==> src/rtl/axi_lite_reg_slave.sv <==
// AXI4-Lite register bank: NUM_REGS x DATA_WIDTH registers from BASE_ADDR, with byte strobes, SLVERR decode and per-register write pulses.
// Optional AWPROT privilege check on writes enabled by defining AXIL_PROT_CHECK_EN.
module axi_lite_reg_slave #(
  parameter int DATA_WIDTH = 32,
  parameter int ADDRESS_WIDTH = 32,
  parameter int NUM_REGS = 16,
  parameter logic [ADDRESS_WIDTH-1:0] BASE_ADDR = '0
) (
  input  logic                           ACLK,
  input  logic                           ARESETn,
  input  logic [ADDRESS_WIDTH-1:0]       AWADDR,
  input  logic [2:0]                     AWPROT,
  input  logic                           AWVALID,
  output logic                           AWREADY,
  input  logic [DATA_WIDTH-1:0]          WDATA,
  input  logic [DATA_WIDTH/8-1:0]        WSTRB,
  input  logic                           WVALID,
  output logic                           WREADY,
  output logic [1:0]                     BRESP,
  output logic                           BVALID,
  input  logic                           BREADY,
  input  logic [ADDRESS_WIDTH-1:0]       ARADDR,
  input  logic [2:0]                     ARPROT,
  input  logic                           ARVALID,
  output logic                           ARREADY,
  output logic [DATA_WIDTH-1:0]          RDATA,
  output logic [1:0]                     RRESP,
  output logic                           RVALID,
  input  logic                           RREADY,
  output logic [NUM_REGS*DATA_WIDTH-1:0] reg_q,
  output logic [NUM_REGS-1:0]            reg_wr_pulse
);

  localparam int BYTES = DATA_WIDTH / 8;
  localparam int ADDR_LSB = $clog2(BYTES);
  localparam int IDX_W = (NUM_REGS > 1) ? $clog2(NUM_REGS) : 1;
  localparam logic [ADDRESS_WIDTH:0] ADDR_END =
    {1'b0, BASE_ADDR} + (ADDRESS_WIDTH+1)'(NUM_REGS * BYTES);
  localparam logic [1:0] RESP_OKAY = 2'b00;
  localparam logic [1:0] RESP_SLVERR = 2'b10;

  logic [DATA_WIDTH-1:0] regs [NUM_REGS];

  logic                     aw_held, w_held;
  logic [ADDRESS_WIDTH-1:0] aw_addr_q;
  logic [2:0]               aw_prot_q;
  logic [DATA_WIDTH-1:0]    w_data_q;
  logic [BYTES-1:0]         w_strb_q;

  logic                     aw_hs, w_hs, commit;
  logic [ADDRESS_WIDTH-1:0] wr_addr, wr_off;
  logic [2:0]               wr_prot;
  logic [DATA_WIDTH-1:0]    wr_data;
  logic [BYTES-1:0]         wr_strb;
  logic [IDX_W-1:0]         wr_idx;
  logic                     wr_in_range, wr_ok;

  logic                     ar_hs;
  logic [ADDRESS_WIDTH-1:0] rd_off;
  logic [IDX_W-1:0]         rd_idx;
  logic                     rd_in_range;

  assign AWREADY = !aw_held && !BVALID;
  assign WREADY  = !w_held && !BVALID;
  assign ARREADY = !RVALID;

  assign aw_hs  = AWVALID && AWREADY;
  assign w_hs   = WVALID && WREADY;
  // A write commits on the edge where each half is either already held or handshaking now.
  assign commit = (aw_held || aw_hs) && (w_held || w_hs);

  assign wr_addr = aw_held ? aw_addr_q : AWADDR;
  assign wr_prot = aw_held ? aw_prot_q : AWPROT;
  assign wr_data = w_held ? w_data_q : WDATA;
  assign wr_strb = w_held ? w_strb_q : WSTRB;

  assign wr_off      = wr_addr - BASE_ADDR;
  assign wr_idx      = wr_off[ADDR_LSB +: IDX_W];
  assign wr_in_range = (wr_addr >= BASE_ADDR) && ({1'b0, wr_addr} < ADDR_END);

`ifdef AXIL_PROT_CHECK_EN
  assign wr_ok = wr_in_range && wr_prot[0];
`else
  assign wr_ok = wr_in_range;
`endif

  assign ar_hs       = ARVALID && ARREADY;
  assign rd_off      = ARADDR - BASE_ADDR;
  assign rd_idx      = rd_off[ADDR_LSB +: IDX_W];
  assign rd_in_range = (ARADDR >= BASE_ADDR) && ({1'b0, ARADDR} < ADDR_END);

  // Protection bits and the discarded byte-offset bits are intentionally dropped.
  logic unused;
  assign unused = ^{ARPROT, wr_prot, wr_off, rd_off};

  always_ff @(posedge ACLK or negedge ARESETn) begin
    if (!ARESETn) begin
      aw_held   <= 1'b0;
      w_held    <= 1'b0;
      aw_addr_q <= '0;
      aw_prot_q <= '0;
      w_data_q  <= '0;
      w_strb_q  <= '0;
    end else if (commit) begin
      aw_held <= 1'b0;
      w_held  <= 1'b0;
    end else begin
      if (aw_hs) begin
        aw_held   <= 1'b1;
        aw_addr_q <= AWADDR;
        aw_prot_q <= AWPROT;
      end
      if (w_hs) begin
        w_held   <= 1'b1;
        w_data_q <= WDATA;
        w_strb_q <= WSTRB;
      end
    end
  end

  always_ff @(posedge ACLK or negedge ARESETn) begin
    if (!ARESETn) begin
      BVALID <= 1'b0;
      BRESP  <= RESP_OKAY;
    end else if (commit) begin
      BVALID <= 1'b1;
      BRESP  <= wr_ok ? RESP_OKAY : RESP_SLVERR;
    end else if (BVALID && BREADY) begin
      BVALID <= 1'b0;
    end
  end

  always_ff @(posedge ACLK or negedge ARESETn) begin
    if (!ARESETn) begin
      for (int i = 0; i < NUM_REGS; i++) regs[i] <= '0;
      reg_wr_pulse <= '0;
    end else begin
      reg_wr_pulse <= '0;
      for (int i = 0; i < NUM_REGS; i++) begin
        if (commit && wr_ok && (wr_idx == IDX_W'(i))) begin
          reg_wr_pulse[i] <= 1'b1;
          for (int b = 0; b < BYTES; b++) begin
            if (wr_strb[b]) regs[i][b*8 +: 8] <= wr_data[b*8 +: 8];
          end
        end
      end
    end
  end

  // Reads sample regs before this edge's write lands, so a same-edge read sees the old value.
  always_ff @(posedge ACLK or negedge ARESETn) begin
    if (!ARESETn) begin
      RVALID <= 1'b0;
      RDATA  <= '0;
      RRESP  <= RESP_OKAY;
    end else if (ar_hs) begin
      RVALID <= 1'b1;
      RDATA  <= rd_in_range ? regs[rd_idx] : '0;
      RRESP  <= rd_in_range ? RESP_OKAY : RESP_SLVERR;
    end else if (RVALID && RREADY) begin
      RVALID <= 1'b0;
    end
  end

  for (genvar g = 0; g < NUM_REGS; g++) begin : g_reg_q
    assign reg_q[g*DATA_WIDTH +: DATA_WIDTH] = regs[g];
  end

endmodule

==> config.mk <==
export PLATFORM = ihp-sg13g2
export DESIGN_NAME = axi_lite_reg_slave
export DESIGN_NICKNAME = d
export VERILOG_FILES = /design/src/rtl/axi_lite_reg_slave.sv
export SDC_FILE = /design/constraint.sdc
export NUM_CORES = 1
export LEC_CHECK = 0
export ABC_CLOCK_PERIOD_IN_PS = 2300
export CAP_MARGIN = 10
export CELL_PAD_IN_SITES_DETAIL_PLACEMENT = 2
export CELL_PAD_IN_SITES_GLOBAL_PLACEMENT = 2
export CORE_ASPECT_RATIO = 0.9
export CORE_MARGIN = 25
export CORE_UTILIZATION = 49
export DETAILED_ROUTE_END_ITERATION = 16
export DONT_BUFFER_PORTS = 1
export PLACE_DENSITY_LB_ADDON = 0.1
export SKIP_LAST_GASP = 1
export SYNTH_ARGS = -nofsm -noshare
export SYNTH_HDL_FRONTEND = slang
export SYNTH_SLANG_ARGS = --single-unit
==> constraint.sdc <==
create_clock -name ACLK -period 2.3 [get_ports ACLK]
set_input_delay 0.46 -clock ACLK [delete_from_list [all_inputs] [get_ports ACLK]]
set_output_delay 0.46 -clock ACLK [all_outputs]
set_load 0.01 [all_outputs]
==> summary.txt, run 1 <==
outcome -> finished with violations
violated checks -> fanout limit
cell family contributing the most delay on the critical path -> buffers and inverters
Pint -> 0.02336 W
hold-fix buffer count after cts -> 0
detailed placer's ending HPWL -> 107600 um
wire length of the first global-routing pass -> 199000 um
worst-skew pair later-pin latency -> 0.36 ns
CTS tree -> done
worst-case vdd ir drop -> 5.116 mV
share of Yosys cell area claimed by the top area cell type -> 58.08%
number of buffers added for setup after CTS -> 0
Crit path required time -> 2.51 ns
clock period minus final worst setup slack -> 2.137 ns
ports placed on the boundary -> 682
slew of the pin with the lowest slew margin -> 1.393 ns
Hold Violations, Final -> 0
path category of the worst min-delay check -> input port to register
placer's final routability congestion estimate -> 0.6114
number of clock sinks seen by CTS -> 632
area of the die -> 144300 um2
PD cells -> 505.7 nW/um2
total power of the final layout -> 0.02864 W
flip-flop and latch count after synthesis -> 632
Initial Utilization -> 49.56%
tap cells -> 0
number of vias per cell -> 8.602
Mapped Area -> 53310 um2
total routed wire length on the Metal2 layer -> 77080 um
switching fraction of total power -> 18.44%
filler cell count in the final layout -> 5609
PnR worst setup slack -> 0.1629 ns
worst hold margin -> 0.1782 ns
total area of multi-input combinational cells -> 19250 um2
most frequent cell on the critical path -> sg13g2_buf_1
most common cell in the netlist -> sg13g2_dfrbpq_1
largest fanout on the critical path -> 8
post-synth cell types -> 29
wire per inst -> 71.60 um
most used flip-flop cell after synthesis -> sg13g2_dfrbpq_1
Critical-path top delay cell -> sg13g2_dfrbpq_1
sequential share of power -> 57.9%
setup repair after global routing missed its margin -> no
largest stage delay on the critical path -> 0.25 ns
relative slew slack -> 44.44%
share of layout cells above drive strength 1 -> 8.723%
area growth from synthesis to layout -> 6.246%
final standard cell utilization of the core -> 52.65%
start-to-end type of the worst setup path -> register to register
count of TritonRoute iterations in the first routing pass -> 5
number of buffer cells added on primary ports -> 0
reported max-cap violation count -> 0
final setup violation count -> 0
routed wire length on Metal4 -> 2644 um
number of design-rule violations left by the first detailed-router iteration -> 1050
Synth top cells by count -> 632 x sg13g2_dfrbpq_1, 614 x sg13g2_mux2_1, 128 x sg13g2_mux4_1, 99 x sg13g2_a22oi_1, 88 x sg13g2_buf_1
part of the power in the clock network -> 32.9%
Metal3 wire len -> 67160 um
Die Wd -> 397.7 um
startpoint type of the worst setup path -> register
number of antenna violations at the first check in global routing -> 0
Mean Syn Cell Area -> 26.73 um2
antenna violation net count after detailed routing -> 0
maximum buffer depth of the clock tree -> 3
post-synthesis sequential area ratio -> 58.08%
CTS Root Buffer Type -> sg13g2_buf_16
vertical extent of the die -> 362.9 um
number of pins exceeding their max-slew limit in the final report -> 0
number of clock buffers inserted by TritonCTS -> 96
crit-path cells -> buf_1, nor2b_1, nand4_1, a22oi_1, buf_8, buf_1, buf_1, nand4_1, buf_2, mux2_1
cell type with the largest total area after synthesis -> sg13g2_dfrbpq_1
post-cts repair resize count -> 0
htree depth -> 4
WP data arrival -> 2.34 ns
DRC violations left -> 0
part of the power in combinational logic -> 9.1%
number of max-fanout violations in the final report -> 3
Mapped Cells -> 1994
maximum number of pins on one net before global-route repair -> 633
clk slew on worst S/H paths -> 0.02 ns
n_diodes -> 0
worst-case setup slack after placement -> 0.06082 ns
FMAX -> 0.4679 GHz
cells taking the most area after synthesis -> sg13g2_dfrbpq_1 58%, sg13g2_mux2_1 21%, sg13g2_mux4_1 9.1%, sg13g2_buf_4 2.3%, sg13g2_a22oi_1 2.0%
area occupied by registers -> 30960 um2
wire length after detailed routing -> 146900 um
Core Rows -> 82
power dissipated by switching net loads -> 0.005283 W
Worst Skew -> 0.02558 ns
final net count -> 2166
vias in the first global route -> 18.62k
Bufs and invs on worst path -> 5
leakage power -> 3591 nW
count of synthesis-stage warnings from yosys -> 1
total core area -> 107600 um2
crit share post-route -> 92.92%
Final TNS setup -> 0 ns
Critical Path End Type -> register
number of vias in the routed layout -> 17.65k
total global routing overflow -> 0
overall fraction of global-route tracks in use -> 12.77%
==> metal layers <==
layer | GRT usage [%] | share of wire (%) | vias up
Metal1 | - | - | 8072
Metal2 | 31.08 | 52 | 9309
Metal3 | 20.89 | 46 | 267
Metal4 | 0.08682 | 1.8 | 4
Metal5 | 0 | 0.020 | -
==> through the flow <==
stage,area (um2),cells
5_1_grt,56640,2052
3_5_place_dp,52190,1953
2_1_floorplan,53310,1995
3_3_place_gp,52190,1953
4_1_cts,56590,2050
6_report,56640,2052
==> power by group through the flow <==
| stage | Clock (W) | Sequential, W | Combinational (W) |
|---|---|---|---|
| final | 0.00943 | 0.0166 | 0.00262 |
| after detailed placement | 0 | 0.0167 | 0.00249 |
| after global routing | 0.00982 | 0.0167 | 0.00289 |
| after CTS | 0.00944 | 0.0166 | 0.00251 |
| after global placement | 0 | 0.0167 | 0.00241 |
| after floorplan | 0 | 0.0164 | 0.00219 |
==> cell type report <==
type                    instances  share of cell area [%]
flip-flops and latches        632                   54.67
multi-input cells            1065                   33.98
clock buffers                  97                   7.769
repair buffers                214                   3.152
inverters                      42                  0.4037
tie cells                       2                 0.02563
==> final timing paths <==
kind                                         start                        end  slack, ns  cells past startpoint
max                            aw_held$_DFFE_PN0P_     reg_q[241]$_DFFE_PN0P_       0.16                     10
min                                         RREADY         RVALID$_DFFE_PN0P_       0.18                      1
max reg2reg                    aw_held$_DFFE_PN0P_     reg_q[241]$_DFFE_PN0P_       0.16                     10
min reg2reg                w_strb_q[2]$_DFFE_PN0P_    w_strb_q[2]$_DFFE_PN0P_       0.32                      1
max in group asynchronous                  ARESETn  reg_wr_pulse[5]$_DFF_PN0_       0.76                      1
min in group asynchronous                  ARESETn      reg_q[89]$_DFFE_PN0P_       0.22                      0
==> cell usage in the layout, fill, tap and decap left out, drive strengths merged <==
master,instances
a22oi,99
and4,1
and3,1
or2,1
nand2,35
tielo,2
mux4,128
nor2b,21
nand2b,8
nand3,11
nand3b,6
mux2,614
inv,42
nand4,66
buf,311
nor3,9
dfrbpq,632
o21ai,7
a21oi,3
a21o,2
nor2,10
nor4,15
and2,27
or4,1
==> sequential cells by signal (all words and copies together), names as in the netlist <==
| signal | cells |
|---|---|
| reg_q | 512 |
| aw_addr_q | 30 |
| BVALID | 1 |
| w_held | 1 |
| RVALID | 1 |
| aw_held | 1 |
| BRESP | 1 |
| RRESP | 1 |
| w_data_q | 32 |
| w_strb_q | 4 |
| RDATA | 32 |
| reg_wr_pulse | 16 |
==> kinds of logic (layout without fill, tap and decap cells) <==
logic type | after synthesis | in the layout | share of synthesized area, %
AOI/OAI and AO/OA | 111 | 111 | 2.233
muxes | 742 | 742 | 30.05
other | 1 | 2 | 0.01362
and+or+nand+nor | 212 | 212 | 3.819
DFF | 632 | 632 | 58.08
buffers and inverters | 296 | 353 | 5.800
Power figures use the tool's default switching activity.
==> run 2: changes to the inputs <==
Settings changed: REMOVE_ABC_BUFFERS from default to 1.
==> summary.txt, run 2 (same netlist as run 1, synthesis figures left out) <==
outcome -> finished with violations
violated checks -> fanout limit
PD cells -> 498.4 nW/um2 (-1.4%)
worst-case setup slack after placement -> 0.1828 ns (+0.1220 ns)
area occupied by registers -> 30960 um2 (unchanged)
area growth from synthesis to layout -> 7.920%
setup slack of the worst register-to-register path -> 0.25 ns (+0.08 ns)
Critical Path End Type -> register
crit-path cells -> inv_1, a22oi_1, buf_2, and2_1, nand4_1, buf_1, mux2_1
Metal3 wire len -> 69570 um (+3.6%)
post-cts repair resize count -> 0 (unchanged)
number of buffers added for setup after CTS -> 0 (unchanged)
reported max-cap violation count -> 0 (unchanged)
path category of the worst min-delay check -> input port to register
slew of the pin with the lowest slew margin -> 0.4948 ns (-0.8982 ns)
Worst Skew -> 0.008870 ns (-0.01671 ns)
Final TNS setup -> 0 ns (unchanged)
filler cell count in the final layout -> 5617 (+0.14%)
ports placed on the boundary -> 682 (unchanged)
number of clock buffers inserted by TritonCTS -> 96 (unchanged)
routed wire length on Metal4 -> 1963 um (-26%)
largest fanout on the critical path -> 8 (unchanged)
most frequent cells in the layout -> 632 x sg13g2_dfrbpq_1, 614 x sg13g2_mux2_1, 264 x sg13g2_buf_1
largest stage delay on the critical path -> 0.39 ns (+0.14 ns)
htree depth -> 4 (unchanged)
total global routing overflow -> 0 (unchanged)
maximum number of pins on one net before global-route repair -> 129 (-80%)
number of vias in the routed layout -> 17.82k (+0.94%)
count of TritonRoute iterations in the first routing pass -> 5 (unchanged)
antenna violation net count after detailed routing -> 0 (unchanged)
total area of multi-input combinational cells -> 19250 um2 (unchanged)
clock period minus final worst setup slack -> 2.054 ns (-0.08306 ns)
wire length after detailed routing -> 147200 um (+0.22%)
cell family contributing the most delay on the critical path -> buffers and inverters
clk slew on worst S/H paths -> 0.03 ns (about the same)
Hold Violations, Final -> 0 (unchanged)
total routed wire length on the Metal2 layer -> 75670 um (-1.8%)
placer's final routability congestion estimate -> 0.6192 (+1.3%)
Core Rows -> 82 (unchanged)
vertical extent of the die -> 362.9 um (unchanged)
tap cells -> 0 (unchanged)
n_diodes -> 0 (unchanged)
relative slew slack -> 80.27% (+36 points)
maximum buffer depth of the clock tree -> 3 (unchanged)
total core area -> 107600 um2 (unchanged)
worst-skew pair later-pin latency -> 0.34 ns (-0.02 ns)
Initial Utilization -> 49.56% (unchanged)
FMAX -> 0.4868 GHz (+4.0%)
Bufs and invs on worst path -> 3 (-2)
overall fraction of global-route tracks in use -> 12.81% (+0.045 points)
worst-case vdd ir drop -> 12.97 mV (+150%)
number of clock sinks seen by CTS -> 632 (unchanged)
leakage power -> 3541 nW (-1.4%)
most common cell after layout, fill and taps aside -> sg13g2_dfrbpq_1
setup repair after global routing missed its margin -> no
wire per inst -> 67.82 um (-5.3%)
final net count -> 2285 (+5.5%)
number of max-fanout violations in the final report -> 1 (-2)
number of design-rule violations left by the first detailed-router iteration -> 981 (-6.6%)
startpoint type of the worst setup path -> register
number of buffer cells added on primary ports -> 0 (unchanged)
Crit path required time -> 2.52 ns (about the same)
share of layout cells above drive strength 1 -> 7.692% (-1.0 points)
crit share post-route -> 89.31% (-3.6 points)
area of all placed cells without fillers -> 57530 um2 (+1.6%)
Critical-path top delay cell -> sg13g2_a22oi_1
number of antenna violations at the first check in global routing -> 0 (unchanged)
dpl cell area -> 53130 um2 (+1.8%)
vias in the first global route -> 19.05k (+2.3%)
number of vias per cell -> 8.207 (-4.6%)
DRC violations left -> 0 (unchanged)
Die Wd -> 397.7 um (unchanged)
CTS Root Buffer Type -> sg13g2_buf_16
number of pins exceeding their max-slew limit in the final report -> 0 (unchanged)
detailed placer's ending HPWL -> 112800 um (+4.8%)
final setup violation count -> 0 (unchanged)
area of the die -> 144300 um2 (unchanged)
Largest register FFs -> 512 (unchanged)
WP data arrival -> 2.27 ns (-0.07 ns)
hold-fix buffer count after cts -> 0 (unchanged)
PnR worst setup slack -> 0.2460 ns (+0.08306 ns)
start-to-end type of the worst setup path -> register to register
wire length of the first global-routing pass -> 200100 um (+0.56%)
CTS tree -> done
-- run 2: cell types whose count changed in the layout (fill, tap and decap cells not counted), sizes merged --
cell / delta
buf: +119
-- run 2: cell type report --
type / count / share of cell area [%]
sequential: 632 / 53.82
multi-input combinational: 1065 / 33.46
clock buffer: 97 / 7.648
timing repair buffer: 333 / 4.655
inverter: 42 / 0.3974
tie: 2 / 0.02523
-- run 2: final timing paths --
kind                            cells after the start                       to                     from
worst max register to register                      7   reg_q[454]$_DFFE_PN0P_      aw_held$_DFFE_PN0P_
worst min register to register                      1  w_data_q[1]$_DFFE_PN0P_  w_data_q[1]$_DFFE_PN0P_
worst max-delay path                                7   reg_q[454]$_DFFE_PN0P_      aw_held$_DFFE_PN0P_
min in group asynchronous                           2    reg_q[72]$_DFFE_PN0P_                  ARESETn
worst min-delay path                                1       RVALID$_DFFE_PN0P_                   RREADY
max in group asynchronous                           4    reg_q[91]$_DFFE_PN0P_                  ARESETn
-- run 2: worst register-to-register path, stage delays in order (launching register included) --
cell             delay [ns]
sg13g2_dfrbpq_1        0.33
sg13g2_inv_1           0.12
sg13g2_a22oi_1         0.39
sg13g2_buf_2           0.26
sg13g2_and2_1          0.22
sg13g2_nand4_1         0.16
sg13g2_buf_1           0.27
sg13g2_mux2_1          0.20
-- run 2: power by group --
group          total [W]  internal, W  switching (W)
combinational    0.00270      0.00123        0.00147
clock            0.00938      0.00612        0.00325
sequential        0.0166       0.0160       0.000583
total             0.0287       0.0234        0.00530
-- run 2: metal layers --
layer   part of all wire, %  vias to the layer above  track usage [%]
Metal1                    -                     8333                -
Metal2                   51                     9232            30.20
Metal3                   47                      247            21.75
Metal4                  1.3                        6          0.09261
Metal5                0.026                        -                0
-- run 2: per-stage QoR --
stage | utilization (%) | total power [W] | instances | hold slack, ns
5_1_grt | 53.48 | 0.02941 | 2171 | 0.1504
6_report | 53.48 | 0.02867 | 2171 | 0.2050
3_5_place_dp | 49.39 | 0.01941 | 2074 | 0.3095
2_1_floorplan | - | 0.01815 | 1741 | 0.2903
3_3_place_gp | 49.39 | 0.01927 | 2074 | 0.3064
4_1_cts | 53.48 | 0.02873 | 2171 | 0.1334
==> run 3: changes to the inputs <==
Settings changed: ABC_CLOCK_PERIOD_IN_PS 2300 to 1800, CORE_UTILIZATION 49 to 41.
Clock period 2.3 ns to 1.8 ns, I/O delays scaled along.
==> summary.txt, run 3 (same netlist as run 1, synthesis figures left out) <==
wire per inst -> 69.12 um (+1.9%)
relative slew slack -> 85.54% (+5.3 points)
placer's final routability congestion estimate -> 0.6120 (-1.2%)
violated checks -> fanout limit
wire length after detailed routing -> 151000 um (+2.5%)
path category of the worst min-delay check -> input port to register
final net count -> 2298 (+0.57%)
share of layout cells above drive strength 1 -> 11.13% (+3.4 points)
PD cells -> 631.5 nW/um2 (+27%)
total power of the final layout -> 0.03682 W (+28%)
area of the die -> 168600 um2 (+17%)
setup repair after global routing missed its margin -> yes
number of instances on the worst hold path -> 1 (unchanged)
startpoint type of the worst setup path -> register
worst-skew pair later-pin latency -> 0.34 ns (about the same)
Worst Skew -> 0.01014 ns (+0.001273 ns)
maximum buffer depth of the clock tree -> 3 (unchanged)
antenna violation net count after detailed routing -> 0 (unchanged)
Initial Utilization -> 41.32% (-8.2 points)
worst-case vdd ir drop -> 10.15 mV (-22%)
DRC violations left -> 0 (unchanged)
detailed placer's ending HPWL -> 116800 um (+3.6%)
clk slew on worst S/H paths -> 0.03 ns (about the same)
maximum number of pins on one net before global-route repair -> 129 (unchanged)
Core Rows -> 90 (+9.8%)
count of TritonRoute iterations in the first routing pass -> 4 (-1)
Hold Violations, Final -> 0 (unchanged)
reported max-cap violation count -> 0 (unchanged)
slew of the pin with the lowest slew margin -> 0.3625 ns (-0.1323 ns)
number of max-fanout violations in the final report -> 1 (unchanged)
CTS Root Buffer Type -> sg13g2_buf_16
number of clock buffers inserted by TritonCTS -> 96 (unchanged)
hold-fix buffer count after cts -> 0 (unchanged)
n_diodes -> 0 (unchanged)
htree depth -> 4 (unchanged)
number of clock sinks seen by CTS -> 632 (unchanged)
Largest register FFs -> 512 (unchanged)
vertical extent of the die -> 392.1 um (+8.0%)
outcome -> finished with violations
Crit path required time -> 2.02 ns (-0.50 ns)
total core area -> 129000 um2 (+20%)
filler cell count in the final layout -> 7236 (+29%)
overall fraction of global-route tracks in use -> 11.33% (-1.5 points)
vias in the first global route -> 19.52k (+2.4%)
FMAX -> 0.5999 GHz (+23%)
number of design-rule violations left by the first detailed-router iteration -> 908 (-7.4%)
Critical Path End Type -> register
final setup violation count -> 0 (unchanged)
leakage power -> 4845 nW (+37%)
number of antenna violations at the first check in global routing -> 0 (unchanged)
area growth from synthesis to layout -> 9.391%
wire length of the first global-routing pass -> 206000 um (+2.9%)
number of pins exceeding their max-slew limit in the final report -> 0 (unchanged)
WP data arrival -> 1.89 ns (-0.38 ns)
tap cells -> 0 (unchanged)
start-to-end type of the worst setup path -> register to register
number of cell instances on the worst register-to-register path -> 9 (+2)
number of vias per cell -> 8.058 (-1.8%)
ports placed on the boundary -> 682 (unchanged)
crit share post-route -> 92.60% (+3.3 points)
worst hold margin -> 0.1120 ns (-0.09292 ns)
number of vias in the routed layout -> 17.60k (-1.2%)
total global routing overflow -> 0 (unchanged)
Die Wd -> 430.1 um (+8.1%)
most frequent cells in the layout -> 631 x sg13g2_dfrbpq_1, 614 x sg13g2_mux2_1, 213 x sg13g2_buf_1
CTS tree -> done
clock period minus final worst setup slack -> 1.667 ns (-0.3872 ns)
most common cell after layout, fill and taps aside -> sg13g2_dfrbpq_1
largest fanout on the critical path -> 8 (unchanged)
number of buffer cells added on primary ports -> 0 (unchanged)
## run 3: cell count changes in the layout (fill, tap and decap cells not counted)
cell and delta:
sg13g2_buf_4 +73, sg13g2_nor2b_2 +3, sg13g2_dfrbpq_2 +1, sg13g2_nor4_2 +3
sg13g2_buf_8 +8, sg13g2_nor2b_1 -3, sg13g2_buf_2 -17, sg13g2_and2_2 +4
sg13g2_nor3_2 +1, sg13g2_nor3_1 -1, sg13g2_dfrbpq_1 -1, sg13g2_buf_1 -51
sg13g2_nor4_1 -3, sg13g2_and2_1 -4
## run 3: repair_timing
action	in CTS	in global routing
setup buffers	0	1
pin swaps	1	5
resized for setup	4	14
endpoints found under the hold margin	0	0
setup endpoints to repair	84	154
## run 3: per-stage QoR
stage | setup TNS (ns) | cells | worst slack [ns] | utilization (%) | cell area (um2)
after floorplan | -780.71 | 1741 | -1.433 | - | 50450
after global placement | -12.63 | 2086 | -0.1574 | 41.71 | 53810
after detailed placement | -14.33 | 2086 | -0.1529 | 41.71 | 53810
after CTS | 0 | 2183 | 0.01200 | 45.13 | 58220
after global routing | -0.001028 | 2184 | -0.001028 | 45.20 | 58310
final | 0 | 2184 | 0.1331 | 45.20 | 58310
## run 3: final timing paths
path,from,end,slack [ns]
max in group asynchronous,ARESETn,reg_q[296]$_DFFE_PN0P_,0.93
worst min-delay path,RREADY,RVALID$_DFFE_PN0P_,0.11
worst max register to register,aw_held$_DFFE_PN0P_,reg_q[295]$_DFFE_PN0P_,0.13
worst min register to register,w_data_q[5]$_DFFE_PN0P_,w_data_q[5]$_DFFE_PN0P_,0.32
min in group asynchronous,ARESETn,reg_q[217]$_DFFE_PN0P_,0.32
worst max-delay path,aw_held$_DFFE_PN0P_,reg_q[295]$_DFFE_PN0P_,0.13
## run 3: routing by layer
metal / part of all wire, % / vias up / GRT usage [%] / wire (um)
Metal5: 0.0026 / - / 0 / 4
Metal4: 0.93 / 2 / 0.06918 / 1407
Metal3: 48 / 118 / 19.73 / 73140
Metal2: 51 / 9132 / 26.05 / 76400
Metal1: - / 8346 / - / -
## run 3: layout make-up
cell class,instances,area [um2],area share (%)
Sequential cell,632,30960,53.10
Clock buffer,97,4400,7.545
Multi-Input combinational cell,1065,19310,33.11
Timing Repair Buffer,346,3402,5.834
Inverter,42,228.6,0.3920
Tie cell,2,14.52,0.02489
## run 3: power by group
group	internal (W)	switching [W]	total (W)
registers	0.0205	0.000722	0.0212
clock network	0.00783	0.00424	0.0121
logic	0.00165	0.00191	0.00357
## run 3: critical path, cell delays in order (launching register included)
cell,delay [ns]
sg13g2_dfrbpq_2,0.23
sg13g2_nor2b_1,0.12
sg13g2_nand4_1,0.12
sg13g2_a22oi_1,0.21
sg13g2_buf_8,0.14
sg13g2_buf_4,0.12
sg13g2_buf_1,0.13
sg13g2_nand4_1,0.18
sg13g2_buf_8,0.15
sg13g2_mux2_1,0.14
